===== src/rtl/elevator_scheduler.sv =====
// rtl/elevator_scheduler.sv - single-car SCAN elevator scheduler
//
// Latches floor calls into a pending bitmap, keeps travelling in the current
// direction while requests remain ahead, and advances the car on tick pulses.
//
// Ports:
//   clk            system clock
//   rst            synchronous reset, active-high
//   tick           one-cycle timing enable for the move/door timers
//   call_req       level call buttons, bit i = floor i
//   destination    registered pending-request bitmap
//   sim_state      00 IDLE, 01 MOVE_UP, 10 MOVE_DOWN, 11 DOOR_OPEN
//   current_floor  car position, 0 = ground
module elevator_scheduler #(
    parameter int NUM_FLOORS = 8,
    parameter int MOVE_TICKS = 4,
    parameter int DOOR_TICKS = 8,
    parameter int FLOOR_W    = $clog2(NUM_FLOORS)
) (
    input  logic                  clk,
    input  logic                  rst,
    input  logic                  tick,
    input  logic [NUM_FLOORS-1:0] call_req,
    output logic [NUM_FLOORS-1:0] destination,
    output logic [1:0]            sim_state,
    output logic [FLOOR_W-1:0]    current_floor
);

    typedef enum logic [1:0] {
        IDLE      = 2'b00,
        MOVE_UP   = 2'b01,
        MOVE_DOWN = 2'b10,
        DOOR_OPEN = 2'b11
    } state_t;

    // The timer only ever reaches max(MOVE_TICKS, DOOR_TICKS) - 1.
    localparam int TMAX    = (MOVE_TICKS > DOOR_TICKS) ? MOVE_TICKS : DOOR_TICKS;
    localparam int TIMER_W = (TMAX > 1) ? $clog2(TMAX) : 1;
    localparam logic [TIMER_W-1:0] MOVE_LAST = TIMER_W'(MOVE_TICKS - 1);
    localparam logic [TIMER_W-1:0] DOOR_LAST = TIMER_W'(DOOR_TICKS - 1);

    state_t                  state;
    logic                    dir_up;
    logic [TIMER_W-1:0]      timer;
    logic                    above;
    logic                    below;
    logic                    here_req;
    logic [NUM_FLOORS-1:0]   clr;
    logic [FLOOR_W-1:0]      up_floor;
    logic [FLOOR_W-1:0]      down_floor;

    assign sim_state  = state;
    assign here_req   = destination[current_floor];
    assign up_floor   = current_floor + FLOOR_W'(1);
    assign down_floor = current_floor - FLOOR_W'(1);

    // While the door is open the request at this floor is being served, so it
    // is cleared every cycle; a call arriving at the open floor is absorbed.
    assign clr = (state == DOOR_OPEN) ? (NUM_FLOORS'(1) << current_floor) : '0;

    always_comb begin
        above = 1'b0;
        below = 1'b0;
        for (int i = 0; i < NUM_FLOORS; i++) begin
            if (destination[i] && (i > int'(current_floor))) above = 1'b1;
            if (destination[i] && (i < int'(current_floor))) below = 1'b1;
        end
    end

    always_ff @(posedge clk) begin
        if (rst) begin
            state         <= IDLE;
            current_floor <= '0;
            destination   <= '0;
            timer         <= '0;
            dir_up        <= 1'b1;
        end else begin
            destination <= (destination | call_req) & ~clr;
            case (state)
                IDLE: begin
                    // IDLE decisions do not wait for tick.
                    timer <= '0;
                    if (here_req) begin
                        state <= DOOR_OPEN;
                    end else if (above) begin
                        state  <= MOVE_UP;
                        dir_up <= 1'b1;
                    end else if (below) begin
                        state  <= MOVE_DOWN;
                        dir_up <= 1'b0;
                    end
                end
                MOVE_UP: begin
                    if (tick) begin
                        if (timer == MOVE_LAST) begin
                            current_floor <= up_floor;
                            timer         <= '0;
                            if (destination[up_floor]) state <= DOOR_OPEN;
                        end else begin
                            timer <= timer + TIMER_W'(1);
                        end
                    end
                end
                MOVE_DOWN: begin
                    if (tick) begin
                        if (timer == MOVE_LAST) begin
                            current_floor <= down_floor;
                            timer         <= '0;
                            if (destination[down_floor]) state <= DOOR_OPEN;
                        end else begin
                            timer <= timer + TIMER_W'(1);
                        end
                    end
                end
                DOOR_OPEN: begin
                    if (tick) begin
                        if (timer == DOOR_LAST) begin
                            timer <= '0;
                            // Keep the previous direction if work remains there,
                            // otherwise reverse, otherwise rest.
                            if (dir_up && above) begin
                                state <= MOVE_UP;
                            end else if (!dir_up && below) begin
                                state <= MOVE_DOWN;
                            end else if (dir_up && below) begin
                                state  <= MOVE_DOWN;
                                dir_up <= 1'b0;
                            end else if (!dir_up && above) begin
                                state  <= MOVE_UP;
                                dir_up <= 1'b1;
                            end else begin
                                state <= IDLE;
                            end
                        end else begin
                            timer <= timer + TIMER_W'(1);
                        end
                    end
                end
                default: state <= IDLE;
            endcase
        end
    end

endmodule


===== config.mk =====
export PLATFORM = asap7
export DESIGN_NAME = elevator_scheduler
export DESIGN_NICKNAME = d
export VERILOG_FILES = /design/src/rtl/elevator_scheduler.sv
export SDC_FILE = /design/constraint.sdc
export NUM_CORES = 1
export LEC_CHECK = 0
export BUFFER_PORTS_ARGS = -buffer_cell BUFx4_ASAP7_75t_R
export CAP_MARGIN = 30
export CORE_UTILIZATION = 50
export CORNER = WC
export CTS_CLUSTER_SIZE = 8
export DETAILED_ROUTE_END_ITERATION = 10
export GPL_TIMING_DRIVEN = 1
export PLACE_DENSITY = 0.73
export SLEW_MARGIN = 20
export SYNTH_ARGS = -nofsm -noshare
export SYNTH_HDL_FRONTEND = slang
export SYNTH_SLANG_ARGS = --single-unit

===== constraint.sdc =====
# times in ps, capacitances in fF
create_clock -name clk -period 480 [get_ports clk]
set_clock_uncertainty 15 [all_clocks]
set_input_delay 24 -clock clk [delete_from_list [all_inputs] [get_ports clk]]
set_output_delay 24 -clock clk [all_outputs]
set_load 1 [all_outputs]

Word level (Yosys, flattened, before mapping)
Cells that the tools add are included.
{"block": "totals", "output_inout_bits": 13, "word_cells": 133, "register_bits": 17, "in_bits": 11}
{"block": "classes", "addsub": 3, "shift": 1, "muxes": 57, "n_bitwise": 3, "eq_ne": 20, "n_reduce_logical": 27, "order_cmp": 17}
{"operator": "2-to-1 mux 2 bit", "count": 14}
{"operator": "2-to-1 mux 1 bit", "count": 27}
{"operator": "2-to-1 mux 3 bit", "count": 8}
{"operator": "!= test 2 bit (second input constant)", "count": 10}
{"operator": "logical AND 1 bit", "count": 18}
{"operator": "greater-than comparator 3 bit (first input constant)", "count": 4}
{"operator": "< comparator 3 x 4 -> 1 bit (second input constant)", "count": 3}
{"operator": "binary-select mux 1 bit (select 3 bit)", "count": 3}
{"operator": "< comparator 3 bit (first input constant)", "count": 3}
{"operator": "one-hot mux 3 bit (3 select lines)", "count": 1}
{"operator": "AND reduction 9 bit", "count": 1}
{"operator": "bitwise AND 8 bit", "count": 1}
{"operator": "2-to-1 mux 8 bit", "count": 1}
{"operator": "NOT 8 bit", "count": 1}
{"operator": "bitwise OR 8 bit", "count": 1}
{"operator": "one-hot mux 2 bit (4 select lines)", "count": 1}
{"operator": "AND reduction 8 bit", "count": 1}
{"operator": "<< shifter 1 x 3 -> 8 bit (first input constant)", "count": 1}
{"operator": "adder 3 x 1 -> 3 bit (second input constant)", "count": 2}
{"operator": "greater-than comparator 2 x 3 -> 1 bit (first input constant)", "count": 2}
{"operator": "< comparator 1 x 3 -> 1 bit (first input constant)", "count": 2}
{"operator": "< comparator 2 x 3 -> 1 bit (first input constant)", "count": 2}
{"operator": "one-hot mux 3 bit (2 select lines)", "count": 1}
{"operator": "AND reduction 5 bit", "count": 1}
{"operator": "other kinds (16)", "count": 19}

Depth between registers and ports, before layout
Gate-level depths: netlist (run 1).
{"block": "depth", "ltp_word": 17, "ltp_mapped": 9, "mapped_depth_nobuf": 7}

Worst setup path before layout (run 1)
OpenSTA, ideal clock, no wires.
{"block": "synth_timing", "path_type": "reg2reg", "start": "register current_floor[2]", "end": "register state[0] (netlist: sim_state[0])", "stages_incl_launch_ff": 7, "slack_ps": 17.3, "t_arrival_ps": 417.7, "setup_time_ps": 30.0, "path_cell_list": "DFFHQNx1 -> BUFx2 -> XNOR2x2 -> OR5x1 -> OA211x2 -> OA211x2 -> NOR2x2"}
{"block": "synth_between", "elab_chain_len": 17}
{"item": "from (decl)", "line": "26", "source": "output logic [FLOOR_W-1:0] current_floor"}
{"item": "from (signal assigned)", "line": "96", "source": "current_floor <= up_floor;"}
{"item": "from (signal assigned)", "line": "107", "source": "current_floor <= down_floor;"}
{"item": "greater-than comparator 1 x 3 -> 1 bit", "line": "65", "source": "if (destination[i] && (i > int'(current_floor))) above = 1'b1;"}
{"item": "logical AND 1 bit", "line": "65"}
{"item": "2-to-1 mux 1 bit (7 in series)", "line": "65"}
{"item": "logical AND 1 bit", "line": "128", "source": "end else if (!dir_up && above) begin"}
{"item": "2-to-1 mux 1 bit", "line": "128"}
{"item": "2-to-1 mux 2 bit", "line": "125", "source": "end else if (dir_up && below) begin"}
{"item": "2-to-1 mux 2 bit", "line": "123", "source": "end else if (!dir_up && below) begin"}
{"item": "2-to-1 mux 2 bit", "line": "121", "source": "if (dir_up && above) begin"}
{"item": "2-to-1 mux 2 bit", "line": "117", "source": "if (timer == DOOR_LAST) begin"}
{"item": "2-to-1 mux 2 bit", "line": "116", "source": "if (tick) begin"}
{"item": "one-hot mux 2 bit (4 select lines)", "line": "79", "source": "case (state)"}
{"item": "to (signal assigned)", "line": "84", "source": "state <= DOOR_OPEN;"}
{"item": "to (signal assigned)", "line": "122", "source": "state <= MOVE_UP;"}
{"item": "to (signal assigned)", "line": "124", "source": "state <= MOVE_DOWN;"}
{"item": "to (decl)", "line": "42", "source": "state_t state;"}
Several ways; a longest one is shown, not always the timed one. The select of a mux whose other input is x is not followed.
A chain may end at the register's enable or synchronous reset.

Worst setup path in the final report (run 1)
{"block": "layout_timing", "start": "register current_floor[0]", "end": "register state[1] (netlist: sim_state[1])"}
{"block": "layout_between", "elab_chain_len": 16}
{"item": "< comparator 1 x 3 -> 1 bit", "line": "66", "source": "if (destination[i] && (i < int'(current_floor))) below = 1'b1;"}
{"item": "logical AND 1 bit", "line": "66"}
{"item": "2-to-1 mux 1 bit (7 in series)", "line": "66"}
{"item": "logical AND 1 bit", "line": "125"}
{"item": "2-to-1 mux 2 bit", "line": "125"}
{"item": "2-to-1 mux 2 bit", "line": "123"}
{"item": "2-to-1 mux 2 bit", "line": "121"}
{"item": "2-to-1 mux 2 bit", "line": "117"}
{"item": "2-to-1 mux 2 bit", "line": "116"}
{"item": "one-hot mux 2 bit (4 select lines)", "line": "79"}
Several ways; a longest one is shown, not always the timed one. The select of a mux whose other input is x is not followed.

==> impl_metrics.py, run 1 <==
metrics = {
    "run": {
        "drv_cap": 0,
    },
    "placed_design": {
        "pre_cts_ws_ps": -4.03,
        "place.gp.congestion": 0.525,
        "dpl.cell_count": 254,
        "hpwlAfterDp_microns": 355,
        "portBuffers": 23,
        "post_dp_cell_area_sq_um": 24.1,
    },
    "global_routing": {
        "overflow": 0,
        "grt.total_usage_pct": 8.08,
        "grt_pass1_wl_microns": 713,
        "first_global_vias": 1637,
        "grt_max_degree": 18,
    },
    "sta": {
        "period_share_pct": 99.7,
        "postLayoutSetupSlackWorst_ps": 1.53,
        "hold_viol": 0,
        "setup_violations": 0,
        "drv_slew": 0,
        "holdWs_ps": 5.56,
        "maxSlewHeadroom_pct": 67.0,
        "rsz0062_at_grt": "yes",
        "tns_ps": 0,
        "worstMarginPinSlew_ps": 105,
        "period_needed_ps": 478,
        "max_freq_mhz": 2090,
    },
    "run_status": {
        "outcome": "finished, final reports clean",
    },
    "yosys": {
        "async_reset_ff_share_pct": 0,
        "ys_types": 34,
        "ys_ff_latch": 17,
        "syn_area_sq_um": 20.4,
        "ys_warn_count": 1,
        "synth.largest_area_cell": "DFFHQNx1",
        "synth_area_leaders": "DFFHQNx1, AND2x2, OA211x2",
        "ys_seq_area_share_pct": 24.3,
        "syn-num-nets": 192,
        "synth_top_area_share_pct": 24.3,
        "synth-main-ff-cell": "DFFHQNx1",
        "avgSynthCellArea_sq_um": 0.113,
        "synthCells": 181,
    },
    "cells_and_area": {
        "drive_gt1_share_pct": 51.4,
        "final_cells": 264,
        "fin_area_sq_um": 25.0,
        "n_fill_cell": 226,
        "fin_util_pct": 63.7,
        "final_nets": 230,
        "num_antenna_cells": 0,
        "syn2layout_area_growth_pct": 22.6,
    },
    "critical_path": {
        "critPathMaxFanout": 5,
        "critPathMaxStageDelay_ps": 120,
        "crit_arrival_ps": 516,
        "cp-end-kind": "flip-flop",
        "cp-start-kind": "flip-flop",
        "critPathLaunch": "current_floor[0]",
        "cp_data_required_time_ps": 518,
        "crit_type": "flip-flop to flip-flop",
        "cp_cell_sequence": "BUFx3, OA211x2, OR3x1, OA211x2, INVx2, OA21x2, OA211x2, AO21x2",
        "worst_path_max_delay_cell": "DFFHQNx1",
        "worstReg2RegStart": "current_floor[0]",
        "critPathMostFrequentCell": "OA211x2",
    },
    "route": {
        "dr_wl_m3_microns": 223,
        "dr.pass1.iters": 2,
        "vias": 1736,
        "viasPerCell": 6.58,
        "wire_per_inst_microns": 1.69,
        "routed_wl_microns": 445,
        "drt-m2-wl_microns": 163,
        "m4_length_microns": 34,
        "ant_nets": 0,
        "first_iter_violations": 38,
        "drc": 0,
    },
    "hold_path": {
        "hp-start": "call_req[6]",
        "hp-class": "primary input to flip-flop",
    },
    "die": {
        "pin_count": 24,
        "chipHeight_microns": 8.38,
        "rows": 23,
        "die_area_sq_um": 70.3,
        "die_w_microns": 8.38,
        "fp.coreArea_sq_um": 39.2,
        "start_util_pct": 51.9,
    },
    "clock_tree": {
        "cts_root_buf": "BUFx2",
        "cts-buffers-inserted": 3,
        "clk_latency_ps": 66,
        "clock_path_buffers": 2,
        "cts.sinks": 17,
        "path_clk_slew_ps": 48,
        "cts_tree": "built",
        "cts_max_level": 1,
    },
    "pwr": {
        "power_uw": 126,
        "max-vdd-ir-drop_uv": 2310,
        "powerDensity_mw_per_mm2": 5030,
        "p_leak_nw": 342,
    },
}
==> metal layers <==
metal | track usage [%] | part of all wire, % | vias to the layer above
M7 | 0 | 0 | -
M6 | 0 | 0 | 0
M5 | 2.77 | 5.2 | 0
M4 | 1.74 | 7.6 | 20
M3 | 17.7 | 50 | 94
M2 | 16.9 | 37 | 935
M1 | - | - | 687
==> repair_timing <==
action / in CTS / in global routing
resized for setup: 4 / 0
hold buffers: 3 / 0
endpoints found under the hold margin: 10 / 0
setup endpoints to repair: 2 / 2
setup buffers: 2 / 1
==> flip-flops by register name, indices dropped and copies added, names as in the netlist <==
| signal | count |
|---|---|
| destination | 8 |
| current_floor | 3 |
| timer | 3 |
| sim_state | 2 |
| dir_up | 1 |
==> synthesized netlist by cell type, drive strengths merged (2+ instances only) <==
library cell	number
XNOR2	4
NOR2	9
NAND2	6
AND3	5
OA211	15
OR2	3
BUF	11
OA21	13
OR4	2
AOI21	5
AO21	12
DFFHQN	17
AO22	2
INV	33
AND2	20
OR3	8
OAI21	2
AO221	6
==> worst max-delay path, delay by kind of cell, from the launching register on <==
kind / cells / cell delay [ps]
DFF: 1 / 120
buffers and inverters: 2 / 70
and+or+nand+nor: 1 / 44
AOI/OAI and AO/OA: 5 / 215
==> power by group <==
group / internal [mW] / switching [mW] / leakage [nW]
Sequential: 0.0389 / 0.00583 / 48.1
Clock: 0.00661 / 0.0105 / 3.77
Combinational: 0.0348 / 0.0287 / 290
==> final timing paths <==
kind / end / slack (ps) / depth (start not counted)
setup / recovery: sim_state[1] / 2 / 8
hold reg to reg: timer[1] / 106 / 3
hold / removal: destination[6] / 6 / 4
setup reg to reg: sim_state[1] / 2 / 8
==> final cells by class <==
cell class | instances | area, sq um | share of cell area [%]
clock buffers | 4 | 0.292 | 1.17
inverters | 33 | 1.50 | 6.01
multi-input cells | 120 | 12.8 | 51.4
flip-flops and latches | 17 | 4.96 | 19.8
well taps | 46 | 1.34 | 5.37
repair buffers | 44 | 4.05 | 16.2
==> layout by cell type (no fill, tap or decap), types with 2 or more instances in the layout <==
master and n:
OR2x2 3, XNOR2x2 3, AO22x1 2, INVx1 30, AO21x1 11, OAI21x1 2, OR4x1 2, OR3x1 8
OA21x2 13, OA211x2 15, AOI21x1 5, AND2x2 20, NOR2x1 7, NAND2x1 6, BUFx3 2, AO221x1 6
BUFx6f 2, BUFx4 23, NOR2x2 2, AND3x1 5, BUFx2 21, DFFHQNx1 17, INVx2 2
==> logic make-up (layout without fill, tap and decap cells) <==
family	after synthesis	in the layout	share of synthesized area, %
flops	17	17	24.3
compound gates	60	60	34.1
simple gates	55	55	24.6
xor+xnor	5	5	4.01
buf+inv	44	81	13.0
Power figures use the tool's default switching activity.
==> run 2: changes to the inputs <==
--- a/config.mk
+++ b/config.mk
@@ -6,13 +6,13 @@
 export NUM_CORES = 1
 export LEC_CHECK = 0
 export BUFFER_PORTS_ARGS = -buffer_cell BUFx4_ASAP7_75t_R
-export CAP_MARGIN = 30
 export CORE_UTILIZATION = 50
 export CORNER = WC
 export CTS_CLUSTER_SIZE = 8
 export DETAILED_ROUTE_END_ITERATION = 10
 export GPL_TIMING_DRIVEN = 1
 export PLACE_DENSITY = 0.73
+export SETUP_SLACK_MARGIN = 20.0
 export SLEW_MARGIN = 20
 export SYNTH_ARGS = -nofsm -noshare
 export SYNTH_HDL_FRONTEND = slang
==> impl_metrics.py, run 2 (synthesized netlist as in run 1, its figures left out) <==
metrics = {
    "critical_path": {
        "cp_cell_sequence": "INVx2, BUFx3, OA211x2, OR3x1, OA211x2, OA211x2, NOR2x2",
        "cp-end-kind": "flip-flop",
        "worst_path_max_delay_cell": "DFFHQNx1",
        "cp_top_family": "compound AO/OA/AOI/OAI gates",
        "critPathMaxFanout": 8,
        "worst-path-buf-inv": 2,
        "cp-start-kind": "flip-flop",
        "crit_arrival_ps": 507,
        "critPathMostFrequentCell": "OA211x2",
        "critPathMaxStageDelay_ps": 121,
        "cp_data_required_time_ps": 515,
        "crit_type": "flip-flop to flip-flop",
    },
    "global_routing": {
        "first_global_vias": 1615,
        "grt.total_usage_pct": 7.95,
        "grt_max_degree": 16,
        "overflow": 0,
        "grt_pass1_wl_microns": 709,
    },
    "route": {
        "first_iter_violations": 47,
        "vias": 1735,
        "drc": 0,
        "wire_per_inst_microns": 1.60,
        "ant_nets": 0,
        "routed_wl_microns": 434,
        "dr.pass1.iters": 4,
        "viasPerCell": 6.40,
    },
    "sta": {
        "max_freq_mhz": 2120,
        "drv_slew": 0,
        "hold_viol": 0,
        "period_needed_ps": 472,
        "period_share_pct": 98.4,
        "maxSlewHeadroom_pct": 66.7,
        "tns_ps": 0,
        "worstMarginPinSlew_ps": 107,
        "holdWs_ps": 5.78,
        "rsz0062_at_grt": "yes",
        "setup_violations": 0,
    },
    "clock_tree": {
        "clk_latency_ps": 66,
        "cts_root_buf": "BUFx2",
        "cts_tree": "built",
        "path_clk_slew_ps": 47,
        "cts.sinks": 17,
        "cts_max_level": 1,
        "clock_path_buffers": 2,
        "cts-buffers-inserted": 3,
    },
    "cells_and_area": {
        "final_common_cell": "INVx1",
        "largest_reg_flops": 8,
        "reg.largest.list": "destination x8, current_floor x3, timer x3",
        "drive_gt1_share_pct": 53.3,
        "fin_util_pct": 65.4,
        "top_register": "destination",
        "final_cell_mix": "INVx1, BUFx2, BUFx4, AND2x2, DFFHQNx1",
        "num_antenna_cells": 0,
        "final_cells": 271,
        "final_nets": 237,
        "syn2layout_area_growth_pct": 26.1,
    },
    "run_status": {
        "outcome": "finished, final reports clean",
    },
    "die": {
        "die_area_sq_um": 70.3,
        "chipHeight_microns": 8.38,
        "pin_count": 24,
        "fp.coreArea_sq_um": 39.2,
        "start_util_pct": 51.9,
        "rows": 23,
        "die_w_microns": 8.38,
    },
    "placed_design": {
        "hpwlAfterDp_microns": 341,
        "dpl.cell_count": 253,
        "portBuffers": 23,
        "place.gp.congestion": 0.512,
    },
    "pwr": {
        "powerDensity_mw_per_mm2": 4880,
        "p_leak_nw": 364,
        "max-vdd-ir-drop_uv": 1660,
    },
    "hold_path": {
        "hp-class": "primary input to flip-flop",
    },
    "run": {
        "drv_cap": 0,
    },
}
-- run 2: changes by cell type in the layout (fill, tap and decap cells not counted), sizes merged --
cell and delta:
BUF +7
-- run 2: stage by stage --
stage          power, mW  setup slack, ps  area (sq um)
3_5_place_dp       0.109           -0.699          24.0
4_1_cts            0.125             8.35          25.2
5_1_grt            0.129          -0.0182          25.7
3_3_place_gp       0.108             4.93          24.0
2_1_floorplan     0.0954             23.5          20.4
6_report           0.125             7.85          25.7
-- run 2: cell type report --
cell class                 count  area [sq um]
multi-input combinational    120          12.9
fill                         215          13.6
timing repair buffer          51          4.68
tap                           46          1.34
inverter                      33          1.50
clock buffer                   4         0.292
sequential                    17          4.96
-- run 2: worst register-to-register path: stages, from the launching register on --
cell and delay [ps]:
DFFHQNx1 121, INVx2 43, BUFx3 39, OA211x2 57
OR3x1 46, OA211x2 55, OA211x2 63, NOR2x2 17
-- run 2: path summary, 6_finish.rpt --
check / from / to / slack (ps) / depth (start not counted)
setup / recovery: current_floor[0] / sim_state[0] / 8 / 7
hold / removal: call_req[2] / destination[2] / 6 / 4
setup reg to reg: current_floor[0] / sim_state[0] / 8 / 7
hold reg to reg: timer[1] / timer[1] / 106 / 3
-- run 2: routing by layer --
layer	vias up	GRT usage (%)	wire length (microns)
M1	703	-	-
M3	108	16.5	217
M7	-	0	0
M2	903	18.1	161
M4	21	1.68	39
M5	0	2.27	15
M6	0	0	0
-- run 2: repair_timing --
| item | CTS | global route |
|---|---|---|
| pin swaps | 4 | 9 |
| gates resized for setup | 6 | 4 |
| setup buffers | 7 | 4 |
| endpoints found under the setup margin | 2 | 3 |
| hold buffers | 3 | 0 |
| hold endpoints to repair | 10 | 0 |
-- run 2: where the power goes --
group / switching, mW / total, mW / leakage [nW] / internal (mW)
Sequential: 0.00541 / 0.0443 / 48.1 / 0.0389
Combinational: 0.0289 / 0.0641 / 312 / 0.0349
Clock: 0.0103 / 0.0169 / 3.77 / 0.00660
Total: 0.0446 / 0.125 / 364 / 0.0804
==> run 3: changes to the inputs <==
--- a/config.mk
+++ b/config.mk
@@ -6,6 +6,7 @@
 export NUM_CORES = 1
 export LEC_CHECK = 0
 export BUFFER_PORTS_ARGS = -buffer_cell BUFx4_ASAP7_75t_R
+export CORE_ASPECT_RATIO = 1.1
 export CORE_UTILIZATION = 50
 export CORNER = WC
 export CTS_CLUSTER_SIZE = 8
==> impl_metrics.py, run 3 (synthesized netlist as in run 1, its figures left out) <==
metrics = {
    "run_status": {
        "outcome": "finished, final reports clean",
    },
    "critical_path": {
        "cp_data_required_time_ps": 517,
        "rrSetupSlack_ps": 5,
        "crit_arrival_ps": 512,
        "cp-end-kind": "flip-flop",
        "cp-start-kind": "flip-flop",
        "critPathMaxFanout": 15,
        "crit_type": "flip-flop to flip-flop",
    },
    "placed_design": {
        "pre_cts_ws_ps": 1.95,
        "place.gp.congestion": 0.507,
        "hpwlAfterDp_microns": 350,
        "post_dp_cell_area_sq_um": 24.1,
        "portBuffers": 23,
    },
    "die": {
        "chipHeight_microns": 8.69,
        "start_util_pct": 52.0,
        "fp.coreArea_sq_um": 39.2,
        "die_area_sq_um": 70.3,
        "rows": 24,
        "die_w_microns": 8.09,
        "pin_count": 24,
    },
    "pwr": {
        "p_leak_nw": 335,
        "pwr-share-comb_pct": 47.2,
        "seq_power_share_pct": 35.0,
        "powerDensity_mw_per_mm2": 5240,
        "switching_share_pct": 34.5,
        "p_sw_uw": 44.9,
        "p_int_uw": 84.7,
        "clkPwrFrac_pct": 17.8,
        "max-vdd-ir-drop_uv": 1200,
    },
    "cells_and_area": {
        "drive_gt1_share_pct": 50.2,
        "final_cell_mix": "INVx1, BUFx4, AND2x2, BUFx2, DFFHQNx1",
        "top_register": "destination",
        "largest_reg_flops": 8,
        "fin_area_sq_um": 24.8,
        "final_common_cell": "INVx1",
        "syn2layout_area_growth_pct": 21.8,
        "final_nets": 227,
        "num_antenna_cells": 0,
        "reg.largest.list": "destination x8, current_floor x3, timer x3",
    },
    "route": {
        "viasPerCell": 6.41,
        "ant_nets": 0,
        "vias": 1685,
        "routed_wl_microns": 429,
        "first_iter_violations": 18,
        "dr_wl_m3_microns": 217,
        "drc": 0,
        "wire_per_inst_microns": 1.63,
        "drt-m2-wl_microns": 159,
        "dr.pass1.iters": 2,
        "m4_length_microns": 32,
    },
    "clock_tree": {
        "cts.sinks": 17,
        "path_clk_slew_ps": 52,
        "cts_root_buf": "BUFx2",
        "cts_tree": "built",
        "cts_setup_buffers": 0,
        "clock_path_buffers": 2,
        "cts-buffers-inserted": 3,
        "clk_latency_ps": 68,
        "cts_max_level": 1,
    },
    "global_routing": {
        "first_global_vias": 1572,
        "grt_max_degree": 16,
        "overflow": 0,
        "grt.total_usage_pct": 7.71,
        "grt_pass1_wl_microns": 699,
    },
    "sta": {
        "rsz0062_at_grt": "yes",
        "postLayoutSetupSlackWorst_ps": 5.48,
        "setup_violations": 0,
        "holdWs_ps": 1.26,
        "worstMarginPinSlew_ps": 102,
        "period_needed_ps": 475,
        "maxSlewHeadroom_pct": 68.2,
        "drv_slew": 0,
        "period_share_pct": 98.9,
        "max_freq_mhz": 2110,
        "hold_viol": 0,
    },
    "hold_path": {
        "hp-class": "primary input to flip-flop",
    },
    "run": {
        "drv_cap": 0,
    },
}
[run 3: cell types whose count changed in the layout (fill, tap and decap cells not counted)]
cell    before  now
BUFx2       24   17
BUFx6f       3    0
BUFx3        5    3
AND2x2      19   20
AND2x4       1    0
AO22x1       1    2
AO22x2       1    0
BUFx10       0    1
BUFx5        0    1
NOR2x1       7    8
NOR2x2       2    1
[run 3: final timing paths]
kind / depth (start not counted) / endpoint / from
min reg2reg: 3 / timer[1] / timer[1]
max: 8 / sim_state[0] / current_floor[1]
min: 4 / destination[3] / call_req[3]
max reg2reg: 8 / sim_state[0] / current_floor[1]
[run 3: power by group through the flow]
| stage | sequential (mW) | combinational, mW | clock, mW |
|---|---|---|---|
| final | 0.0454 | 0.0614 | 0.0231 |
| after global placement | 0.0468 | 0.0603 | 0 |
| after global routing | 0.0461 | 0.0638 | 0.0237 |
| after floorplan | 0.0437 | 0.0517 | 0 |
| after detailed placement | 0.0467 | 0.0607 | 0 |
| after CTS | 0.0454 | 0.0612 | 0.0231 |
[run 3: worst max-delay path, stage by stage (launching register included)]
cell and delay (ps):
DFFHQNx1 90, BUFx5 53, INVx3 29, OA211x2 59, AO21x1 41, AND2x2 40
OA211x2 51, OA211x2 63, NOR2x2 16
[run 3: metrics by stage]
stage | utilization (%) | setup TNS (ps) | power (mW) | cells
final | 63.3 | 0 | 0.130 | 263
after global routing | 63.3 | -8.86 | 0.134 | 263
after CTS | 63.3 | 0 | 0.130 | 263
after detailed placement | 61.6 | 0 | 0.107 | 256
after global placement | 61.6 | 0 | 0.107 | 256
after floorplan | - | 0 | 0.0954 | 181
[run 3: area by class of cell]
cell class              instances  area (sq um)
fillers                       240          14.4
multi-input cells             120          12.8
flip-flops and latches         17          4.96
repair buffers                 41          3.75
inverters                      33          1.50
well taps                      48          1.40
clock buffers                   4         0.423
[run 3: repair_timing]
item,CTS,global route
hold buffers,3,0
hold endpoints to repair,10,0
setup endpoints to repair,3,3
resized for setup,2,0
[run 3: routing by layer]
metal / up-vias / track usage [%] / part of all wire (%)
M7: - / 0 / 0
M6: 0 / 0 / 0
M5: 0 / 3.13 / 4.4
M4: 23 / 1.63 / 7.5
M3: 94 / 15.9 / 51
M2: 887 / 16.6 / 37
M1: 681 / - / -
